===== config.mk =====
export PLATFORM = ihp-sg13g2
export DESIGN_NAME = cc_mux_scan_controller
export DESIGN_NICKNAME = d
export VERILOG_FILES = /design/src/rtl/cc_mux_scan_controller.sv
export SDC_FILE = /design/constraint.sdc
export NUM_CORES = 1
export LEC_CHECK = 0
export CAP_MARGIN = 10
export CORE_AREA = 20 20 165 168
export CTS_CLUSTER_DIAMETER = 50
export CTS_CLUSTER_SIZE = 4
export DETAILED_ROUTE_END_ITERATION = 12
export DIE_AREA = 0 0 185 188
export DONT_BUFFER_PORTS = 1
export PLACE_DENSITY_LB_ADDON = 0.12
export SLEW_MARGIN = 20
export SYNTH_ARGS = -nofsm -noshare
export SYNTH_HDL_FRONTEND = slang
export SYNTH_SLANG_ARGS = --single-unit

===== constraint.sdc =====
create_clock -name CC_MUXSCAN_CLOCK_50 -period 1.1 [get_ports CC_MUXSCAN_CLOCK_50]
set_clock_uncertainty 0.1 [all_clocks]
set_input_delay 0.11 -clock CC_MUXSCAN_CLOCK_50 [delete_from_list [all_inputs] [get_ports CC_MUXSCAN_CLOCK_50]]
set_output_delay 0.11 -clock CC_MUXSCAN_CLOCK_50 [all_outputs]
set_load 0.03 [all_outputs]

===== src/rtl/cc_mux_scan_controller.sv =====
// Round-robin scan controller for an 8-channel datapath mux: selects enabled
// channels in index order, waits a settle window, then offers each captured word.
module cc_mux_scan_controller #(
  parameter int DATAWIDTH_MUX_SELECTION = 4,
  parameter int DATAWIDTH_BUS           = 32,
  parameter int SETTLE_CYCLES           = 1
) (
  input  logic                               CC_MUXSCAN_CLOCK_50,
  input  logic                               CC_MUXSCAN_RESET_InHigh,
  input  logic                               CC_MUXSCAN_enable_In,
  input  logic [7:0]                         CC_MUXSCAN_channelMask_InBUS,
  input  logic [DATAWIDTH_BUS-1:0]           CC_MUXSCAN_muxData_InBUS,
  input  logic                               CC_MUXSCAN_ready_In,
  output logic [DATAWIDTH_MUX_SELECTION-1:0] CC_MUXSCAN_selection_OutBUS,
  output logic [DATAWIDTH_BUS-1:0]           CC_MUXSCAN_data_OutBUS,
  output logic [2:0]                         CC_MUXSCAN_channel_OutBUS,
  output logic                               CC_MUXSCAN_valid_Out,
  output logic                               CC_MUXSCAN_frameDone_Out
);

  typedef enum logic [1:0] {
    IDLE   = 2'd0,
    SETTLE = 2'd1,
    OFFER  = 2'd2
  } state_t;

  localparam logic [3:0] SETTLE_LAST = 4'(SETTLE_CYCLES - 1);

  state_t                             state, state_next;
  logic [DATAWIDTH_MUX_SELECTION-1:0] selection, selection_next;
  logic [DATAWIDTH_BUS-1:0]           data, data_next;
  logic [2:0]                         channel, channel_next;
  logic                               valid, valid_next;
  logic                               frame_done, frame_done_next;
  logic [2:0]                         pointer, pointer_next;
  logic [3:0]                         counter, counter_next;

  logic [2:0] current;
  logic [2:0] pointer_after;
  logic       scan_go;

  // Lowest enabled index >= ptr, wrapping to the lowest enabled index overall.
  function automatic logic [2:0] next_channel(input logic [7:0] mask, input logic [2:0] ptr);
    logic [2:0] res;
    logic       found;
    res   = 3'd0;
    found = 1'b0;
    for (int i = 7; i >= 0; i--) begin
      if (mask[i] && (3'(i) >= ptr)) begin
        res   = 3'(i);
        found = 1'b1;
      end
    end
    if (!found) begin
      for (int i = 7; i >= 0; i--) begin
        if (mask[i]) begin
          res = 3'(i);
        end
      end
    end
    return res;
  endfunction

  function automatic logic any_above(input logic [7:0] mask, input logic [2:0] idx);
    logic r;
    r = 1'b0;
    for (int i = 0; i < 8; i++) begin
      if (mask[i] && (3'(i) > idx)) begin
        r = 1'b1;
      end
    end
    return r;
  endfunction

  function automatic logic [DATAWIDTH_MUX_SELECTION-1:0] sel_of(input logic [2:0] idx);
    return {{(DATAWIDTH_MUX_SELECTION-3){1'b0}}, idx};
  endfunction

  // The selected channel is always the low bits of the selection register.
  assign current       = selection[2:0];
  assign pointer_after = current + 3'd1;
  assign scan_go       = CC_MUXSCAN_enable_In && (CC_MUXSCAN_channelMask_InBUS != 8'd0);

  // Next-state and next-output logic.
  always_comb begin
    state_next      = state;
    selection_next  = selection;
    data_next       = data;
    channel_next    = channel;
    valid_next      = valid;
    frame_done_next = 1'b0;
    pointer_next    = pointer;
    counter_next    = counter;
    case (state)
      IDLE: begin
        if (scan_go) begin
          selection_next = sel_of(next_channel(CC_MUXSCAN_channelMask_InBUS, pointer));
          counter_next   = 4'd0;
          state_next     = SETTLE;
        end else begin
          state_next = IDLE;
        end
      end
      SETTLE: begin
        counter_next = counter + 4'd1;
        if (counter == SETTLE_LAST) begin
          data_next    = CC_MUXSCAN_muxData_InBUS;
          channel_next = current;
          valid_next   = 1'b1;
          state_next   = OFFER;
        end else begin
          state_next = SETTLE;
        end
      end
      OFFER: begin
        if (CC_MUXSCAN_ready_In) begin
          valid_next      = 1'b0;
          pointer_next    = pointer_after;
          frame_done_next = ~any_above(CC_MUXSCAN_channelMask_InBUS, current);
          if (scan_go) begin
            selection_next = sel_of(next_channel(CC_MUXSCAN_channelMask_InBUS, pointer_after));
            counter_next   = 4'd0;
            state_next     = SETTLE;
          end else begin
            state_next = IDLE;
          end
        end else begin
          state_next = OFFER;
        end
      end
      default: begin
        state_next     = IDLE;
        selection_next = {DATAWIDTH_MUX_SELECTION{1'b0}};
        valid_next     = 1'b0;
        counter_next   = 4'd0;
      end
    endcase
  end

  // State and output registers; reset wins over any handshake on the same edge.
  always_ff @(posedge CC_MUXSCAN_CLOCK_50) begin
    if (CC_MUXSCAN_RESET_InHigh) begin
      state      <= IDLE;
      selection  <= {DATAWIDTH_MUX_SELECTION{1'b0}};
      data       <= {DATAWIDTH_BUS{1'b0}};
      channel    <= 3'd0;
      valid      <= 1'b0;
      frame_done <= 1'b0;
      pointer    <= 3'd0;
      counter    <= 4'd0;
    end else begin
      state      <= state_next;
      selection  <= selection_next;
      data       <= data_next;
      channel    <= channel_next;
      valid      <= valid_next;
      frame_done <= frame_done_next;
      pointer    <= pointer_next;
      counter    <= counter_next;
    end
  end

  assign CC_MUXSCAN_selection_OutBUS = selection;
  assign CC_MUXSCAN_data_OutBUS      = data;
  assign CC_MUXSCAN_channel_OutBUS   = channel;
  assign CC_MUXSCAN_valid_Out        = valid;
  assign CC_MUXSCAN_frameDone_Out    = frame_done;

endmodule


==> results of run 1 <==
## layout by cell type (no fill, tap or decap), types with 23 or more instances in the layout
cell type	n
buf_1	63
tiehi	49
nand2_1	49
dfrbpq_1	44
dlygate4sd3_1	34
a21oi_1	33
nand2_2	32
a21oi_2	26
inv_1	24
buf_8	23
## sequential cells by signal (all words and copies together) (netlist names)
| signal | flops |
|---|---|
| counter | 4 |
| CC_MUXSCAN_selection_OutBUS | 3 |
| state | 2 |
| CC_MUXSCAN_data_OutBUS | 32 |
| CC_MUXSCAN_frameDone_Out | 1 |
| CC_MUXSCAN_valid_Out | 1 |
| CC_MUXSCAN_channel_OutBUS | 3 |
| pointer | 3 |
## through the flow
step,hold WS [ns],total power [W],utilization [%],instances
after floorplan,0.1158,0.002982,-,396
after global placement,0.1107,0.003166,28.90,460
after detailed placement,0.1091,0.003168,28.90,460
after CTS,-0.08969,0.004504,35.22,523
after global routing,-0.07734,0.004712,36.68,525
final,-0.1024,0.004505,36.68,525
## cell type report
class                           instances  area [um2]  share of cell area (%)
Tie cell                               50       362.9                   4.766
Multi-Input combinational cell        257        2674                   35.13
Clock inverter                          7       38.10                  0.5005
Timing Repair Buffer                  135        1805                   23.71
Inverter                               18       110.7                   1.454
Sequential cell                        49        2410                   31.65
Clock buffer                            9       212.3                   2.788
## where the power goes
part | internal, W | total, W | switching, W
clock network | 0.000622 | 0.00111 | 0.000485
logic | 0.000417 | 0.000754 | 0.000336
registers | 0.00253 | 0.00264 | 0.000110
## cells by family after synthesis
logic type	synth area share, %
AOI/OAI and AO/OA	18.46
other	0.2829
buffers and inverters	7.143
and+or+nand+nor	26.49
DFF	46.78
xor gates and xnor gates	0.8487
## final timing paths
path	from	to	slack, ns
worst max-delay path	pointer[1]	CC_MUXSCAN_selection_OutBUS[1]	-0.25
worst min register to register	counter[3]	counter[3]	0.23
worst min-delay path	CC_MUXSCAN_RESET_InHigh	CC_MUXSCAN_data_OutBUS[31]	-0.10
worst max register to register	pointer[1]	CC_MUXSCAN_selection_OutBUS[1]	-0.25
## repair_timing
item,in CTS,in global routing
hold endpoints to repair,47,47
resized for setup,56,57
setup buffers,12,3
pin swaps,26,20
setup endpoints to repair,47,47
## routing by layer
metal | global-route usage [%] | vias up | part of all wire, %
Metal4 | 0 | 0 | 2.1
Metal3 | 8.823 | 43 | 46
Metal1 | - | 1520 | -
Metal5 | 0 | - | 0
Metal2 | 12.55 | 1255 | 52
## worst register-to-register path, delay by kind of cell (launching register included)
kind                   cells  stage delay (ns)
AND/OR/NAND/NOR            2             0.26
AO/OA/AOI/OAI              4             0.42
buffers and inverters      2             0.22
flip-flops                 1             0.21
==> metrics, run 1 <==
status finished with violations; failing checks negative hold slack, negative setup slack; Place WS -0.2883 ns; WL/cell 26.12 um; IO Pins 85; Post-Synthesis Cells between 300 and 400; worst-margin pin slew ~0.24 ns; CP Capture Type flip-flop; Synth warnings 1; sequential element share of the synthesized area between 40 and 50%; distinct cell type count after synthesis 32; vias in the first global route between 2k and 3k; fmax ~740 MHz; largest net degree at the start of global routing 50; worst path buffer plus inverter count 2; P&R area growth vs syn 48.37%; CP max stage delay around 0.21 ns; Levels on crit path 8; Final Max Tran Viols 0; crit path max fanout 6; DRC Markers 0; Starting Density roughly a quarter; most frequent cell after synthesis nand2_1; DP HPWL 10310 um; Hold Buf Count CTS 35; port buffer count 0; H-tree depth 3; pwr dens roughly 590 nW/um2; Final Hold Vio Count 47; Syn Std Cell Area just over 5000 um2; setup_tns -0.8276 ns; WL Metal2 7110 um; max-fanout violation count 0; DR iter-0 viols 104; main area contributors after synthesis dfrbpq_1 (47%), nand2_1 (11%), a21oi_1 (10%), a221oi_1 (3.7%), nor2_1 (2.4%); HP Class in2reg; core area 20750 um2; initial antenna violation count 0; Avg Inst Size Synth approximately 15 um2; leak pwr between 800 and 900 nW; cell mode on critical path a21oi_1; CP Launch Type flip-flop; grt ovf 0; Max VDD drop roughly 8.5 mV; Final GP Congestion 0.5365; share of Yosys cell area claimed by the top area cell type 46.78%; FP Rows 38; crit path max-delay cell type dfrbpq_1; final worst-path cycle share 122.4%; worst setup margin -0.2465 ns; crit-path leading delay family compound AO/OA/AOI/OAI gates; Post-synth top flop dfrbpq_1; Clock Sinks between 40 and 50; RSZ-0062 raised after global routing yes; synthesized flop and latch total between 40 and 50; top cells by count, synth nand2_1 (81), a21oi_1 (59), dfrbpq_1 (49); clk slew on worst S/H paths 0.03 ns; CTS tree done; CTS Buf Count 9; final WL approximately 14000 um; Vias/cell roughly 5.4; WP data arrival approximately 1.3 ns; n_diodes 0; chip width about 190 um; Slew Limit Headroom around nine tenths; Pre-antenna DRT Iters 4; Post-layout nets ~560; worst skew pair latency 0.18 ns; hold_ws -0.1024 ns; Crit Path Category reg2reg; WHS Path Cells 1; fillers roughly 1.4k; Die Y about 190 um; CP cell instances buf_2, nand3_1, a21oi_1, buf_1, and3_1, a21o_1, a221oi_1, a21oi_1; Metal3 WL roughly 6300 um; setup violators final 8; Final ANT Viol Nets 0; placed standard-cell area approximately 6000 um2; # Max-Cap Violations 0; gr usage total between 5 and 6%; first-pass GRT wire length just over 20000 um; cell taking the most area after synthesis dfrbpq_1; WL Metal4 approximately 290 um; r2r worst-path depth 8; share of cells above drive strength 1 approximately a quarter; CP required ~1.0 ns; fin area approximately 7600 um2; Clock Path Buffers 2; min Tclk post-route around 1.3 ns; via count 2818; CTS root buffer buf_8; tap cell count 0; Die Area roughly 35000 um2
(Power assumes the default switching activity.)
==> run 2, diff against run 1 <==
--- a/config.mk
+++ b/config.mk
@@ -7,6 +7,7 @@
 export LEC_CHECK = 0
 export CAP_MARGIN = 10
 export CORE_AREA = 20 20 165 168
+export CTS_BUF_LIST = sg13g2_buf_8
 export CTS_CLUSTER_DIAMETER = 50
 export CTS_CLUSTER_SIZE = 4
 export DETAILED_ROUTE_END_ITERATION = 12
@@ -17,3 +18,4 @@
 export SYNTH_ARGS = -nofsm -noshare
 export SYNTH_HDL_FRONTEND = slang
 export SYNTH_SLANG_ARGS = --single-unit
+export TNS_END_PERCENT = 30
==> metrics, run 2 (synthesis results as in run 1) <==
status finished with violations; failing checks max-fanout violations, negative setup slack; Max VDD drop between 6 and 7 mV; Final Hold Vio Count 0; crit-path leading delay family compound AO/OA/AOI/OAI gates; Slew Limit Headroom around nine tenths; CTS root buffer buf_8; CP Launch Type flip-flop; CP Capture Type flip-flop; worst setup margin -0.2614 ns; Metal3 WL between 6000 and 7000 um; tap cell count 0; cell mode on critical path a221oi_1; min Tclk post-route 1.361 ns; final core area utilization between 30% and 40%; grt ovf 0; Vias/cell 5.391; CP max stage delay approximately 0.21 ns; CP cell instances buf_8, nand2b_2, a221oi_1, buf_2, nor2_2, a21o_1, a221oi_1, a21oi_1; crit path max-delay cell type dfrbpq_2; worst skew pair latency 0.18 ns; first-pass GRT wire length 20150 um; placed standard-cell area approximately 6000 um2; final WL approximately 14000 um; Starting Density 24.72%; CTS Buf Count 9; pwr dens roughly 610 nW/um2; RSZ-0062 raised after global routing yes; WL Metal4 approximately 270 um; Pre-antenna DRT Iters 5; port buffer count 0; Layout Cells excl Fill ~520; Die Area 34780 um2; fin area ~7400 um2; chip width ~190 um; Die Y between 150 and 200 um; share of cells above drive strength 1 about 15%; Final ANT Viol Nets 0; via count approximately 2.8k; setup_tns -1.039 ns; fmax 734.5 MHz; largest net degree at the start of global routing 50; Post-layout nets between 500 and 600; WP data arrival between 1 and 1.5 ns; most frequent cells in the layout nand2_1 (73), buf_1 (62), a21oi_1 (55); Crit Path Category reg2reg; Reg area ~2400 um2; IO Pins between 80 and 90; CTS tree done; worst path buffer plus inverter count 2; initial antenna violation count 0; # Max-Cap Violations 0; Clock Path Buffers 2; vias in the first global route approximately 2.9k; core area between 20000 and 25000 um2; CP required roughly 1.0 ns; Place WS -0.2883 ns; n_diodes 0; worst-margin pin slew approximately 0.28 ns; clk slew on worst S/H paths roughly 0.03 ns; Clock Sinks 49; placed insts 460; H-tree depth 3; FP Rows 38; DR iter-0 viols ~110; leak pwr roughly 900 nW; area of the multi-input gates 2460 um2; WL/cell roughly 26 um; crit path max fanout 6; DP HPWL a little over 10000 um; P&R area growth vs syn 43.56%; gr usage total under 10%; HP Class in2reg; commonest non-fill, non-tap cell in the layout nand2_1; setup violators final 21; final worst-path cycle share 123.8%; Final Max Tran Viols 0; Final GP Congestion approximately 0.54; WL Metal2 about 7000 um; max-fanout violation count 1; max reg flops 32; DRC Markers 0; fillers ~1.4k
-- run 2: cell types whose count changed in the layout (fill, tap and decap cells not counted), sizes merged --
cell	previous run	this run
buf	109	107
dlygate4sd2	1	0
dlygate4sd3	34	36
-- run 2: stage by stage --
step	power [W]	hold WS, ns
3_3_place_gp	0.003166	0.1107
5_1_grt	0.004681	0.001137
6_report	0.004477	0.005555
3_5_place_dp	0.003168	0.1091
2_1_floorplan	0.002982	0.1158
4_1_cts	0.004461	-0.09116
-- run 2: power by group --
part           total, W  internal [W]  switching, W
Combinational  0.000727      0.000396      0.000330
Sequential      0.00264       0.00253      0.000109
Clock           0.00111      0.000622      0.000484
-- run 2: per-layer routing --
layer,global-route usage [%],up-vias,share of wire [%]
Metal5,0,-,0.10
Metal4,0,4,1.9
Metal3,8.692,50,47
Metal2,12.49,1253,51
Metal1,-,1518,-
-- run 2: layout make-up --
class,count,area share (%)
repair buffers,134,24.16
clock inverters,7,0.5172
inverters,18,1.404
multi-input cells,257,33.40
flip-flops and latches,49,32.71
tie cells,50,4.926
clock buffers,9,2.882
-- run 2: final timing paths --
kind                                  start                        endpoint  slack [ns]  cells after the start
max          CC_MUXSCAN_selection_OutBUS[1]  CC_MUXSCAN_selection_OutBUS[1]       -0.26                      8
min                     CC_MUXSCAN_ready_In                        state[1]       0.006                      3
min reg2reg                      counter[3]                      counter[3]        0.23                      2
max reg2reg  CC_MUXSCAN_selection_OutBUS[1]  CC_MUXSCAN_selection_OutBUS[1]       -0.26                      8
-- run 2: worst register-to-register path, stage by stage (launching register included) --
cell and delay [ns]:
dfrbpq_2 0.21, buf_8 0.09, nand2b_2 0.11, a221oi_1 0.17, buf_2 0.14, nor2_2 0.03
a21o_1 0.10, a221oi_1 0.14, a21oi_1 0.13
-- run 2: timing repair --
item,4_1_cts,5_1_grt
resized for setup,32,27
hold buffers,33,4
endpoints found under the setup margin,47,46
pin swaps,11,19
setup buffers,10,1
endpoints found under the hold margin,47,46
==> run 3, diff against run 2 <==
--- a/config.mk
+++ b/config.mk
@@ -6,6 +6,8 @@
 export NUM_CORES = 1
 export LEC_CHECK = 0
 export CAP_MARGIN = 10
+export CELL_PAD_IN_SITES_DETAIL_PLACEMENT = 1
+export CELL_PAD_IN_SITES_GLOBAL_PLACEMENT = 1
 export CORE_AREA = 20 20 165 168
 export CTS_BUF_LIST = sg13g2_buf_8
 export CTS_CLUSTER_DIAMETER = 50
==> metrics, run 3 (synthesis results as in run 1) <==
Vias/cell 5.378; core area a little over 20000 um2; n_diodes 0; post-route total power between 0.004 and 0.005 W; DP HPWL around 11000 um; worst path buffer plus inverter count 2; port buffer count 0; tap cell count 0; r2r endpoint CC_MUXSCAN_selection_OutBUS[1]; DRC Markers 0; max-fanout violation count 1; via count ~2.9k; R2R Path Start CC_MUXSCAN_selection_OutBUS[0]; # Max-Cap Violations 0; final WL roughly 14000 um; final worst-path cycle share 120.9%; Hold Path End CC_MUXSCAN_valid_Out; Slew Limit Headroom roughly 90%; max reg flops 32; Clk pwr share 24.4%; most frequent cells in the layout buf_1 (66), nand2_1 (63), tiehi (49); clk slew on worst S/H paths approximately 0.030 ns; Comb power frac 16.8%; switching power roughly 0.00094 W; CP Capture Type flip-flop; WHS Path Cells 3; worst-margin pin slew 0.2469 ns; status finished with violations; CP cell instances buf_2, nand2b_1, o21ai_1, a221oi_1, buf_2, a21o_1, a221oi_1, a21oi_1; HP Class in2reg; setup violators final 37; worst setup margin -0.2302 ns; Max VDD drop roughly 6.3 mV; commonest non-fill, non-tap cell in the layout buf_1; chip width ~190 um; Post-layout nets approximately 570; Final Hold Vio Count 0; Net Sw Frac just over 20%; Final GP Congestion about 0.52; pwr dens 597.6 nW/um2; IO Pins 85; DR iter-0 viols 85; FP Rows 38; reg-to-reg setup timing slack -0.23 ns; Die Area approximately 35000 um2; HP Start CC_MUXSCAN_ready_In; Internal ~0.0036 W; r2r worst-path depth 8; final core area utilization around 36%; CP required approximately 1.1 ns; min Tclk post-route roughly 1.3 ns; WP data arrival 1.28 ns; CP max stage delay between 0.2 and 0.25 ns; crit path max fanout 6; CP Launch Type flip-flop; gr usage total between 5 and 6%; Crit Path Category reg2reg; RSZ-0062 raised after global routing yes; vias in the first global route 2988; CTS tree done; worst skew pair latency 0.18 ns; fillers 1507; first-pass GRT wire length 20750 um; Starting Density 24.72%; setup_tns -1.662 ns; initial antenna violation count 0; Layout Cells excl Fill 534; Final Max Tran Viols 0; share of cells above drive strength 1 20.97%; Die Y around 190 um; P&R area growth vs syn 46.64%; fmax approximately 750 MHz; H-tree depth 3; failing checks max-fanout violations, negative setup slack; Pre-antenna DRT Iters 4; CTS Buf Count 9; grt ovf 0; CTS root buffer buf_8; placed insts ~460; WL/cell 26.69 um; Clock Path Buffers 2; largest net degree at the start of global routing 50; crit-path leading delay family compound AO/OA/AOI/OAI gates; Final ANT Viol Nets 0; leak pwr around 830 nW; crit path max-delay cell type dfrbpq_2; Clock Sinks just under 50; Sequential Power Share between 50% and 60%
run 3: changes by cell type in the layout (fill, tap and decap cells not counted), sizes merged:
cell / delta
dlygate4sd3: -2
buf: +12
run 3: worst reg2reg max path, delay by kind of cell, from the launching register on:
| kind | cells | stage delay (ns) |
|---|---|---|
| flip-flops | 1 | 0.21 |
| AND/OR/NAND/NOR | 1 | 0.10 |
| AO/OA/AOI/OAI | 5 | 0.60 |
| buffers and inverters | 2 | 0.20 |
run 3: routing by layer:
metal	wire length, um	GRT usage, %
Metal4	140	0.1015
Metal5	0	0
Metal2	8104	13.35
Metal3	6008	8.582
run 3: area by class of cell:
cell class,count,area (um2),area share (%)
clock buffer,9,212.3,2.821
clock inverter,7,38.10,0.5064
inverter,18,97.98,1.302
multi-input combinational,257,2584,34.34
sequential,49,2410,32.02
tie,50,362.9,4.823
timing repair buffer,144,1820,24.19
run 3: through the flow:
step	worst slack, ns	area [um2]	hold slack, ns
global placement	-0.2438	5995	0.09407
finish	-0.2302	7524	0.02169
detailed placement	-0.2446	5995	0.09681
floorplan	-0.1297	5489	0.1158
CTS	-0.1897	6840	-0.1020
global route	-0.3120	7524	0.007511
run 3: worst max path at each step:
stage | from | end | slack (ns) | depth (start not counted)
finish | CC_MUXSCAN_selection_OutBUS[0] | CC_MUXSCAN_selection_OutBUS[1] | -0.23 | 8
detailed placement | CC_MUXSCAN_selection_OutBUS[2] | CC_MUXSCAN_selection_OutBUS[1] | -0.24 | 8
global placement | state[0] | CC_MUXSCAN_selection_OutBUS[2] | -0.24 | 5
CTS | CC_MUXSCAN_selection_OutBUS[0] | CC_MUXSCAN_selection_OutBUS[1] | -0.19 | 8
floorplan | CC_MUXSCAN_selection_OutBUS[2] | CC_MUXSCAN_selection_OutBUS[1] | -0.13 | 7
global route | CC_MUXSCAN_selection_OutBUS[0] | CC_MUXSCAN_selection_OutBUS[1] | -0.31 | 8
run 3: power groups by stage:
stage	Combinational [W]	Clock (W)	Sequential, W
after floorplan	0.000323	0	0.00266
after global placement	0.000501	0	0.00267
after detailed placement	0.000505	0	0.00267
after CTS	0.000619	0.00116	0.00265
after global routing	0.000825	0.00122	0.00266
final	0.000755	0.00110	0.00265
run 3: timing repair:
action,in CTS,in global routing
pin swaps,16,22
setup endpoints to repair,46,47
hold buffers,16,19
setup buffers,19,9
resized for setup,27,50
endpoints found under the hold margin,47,46
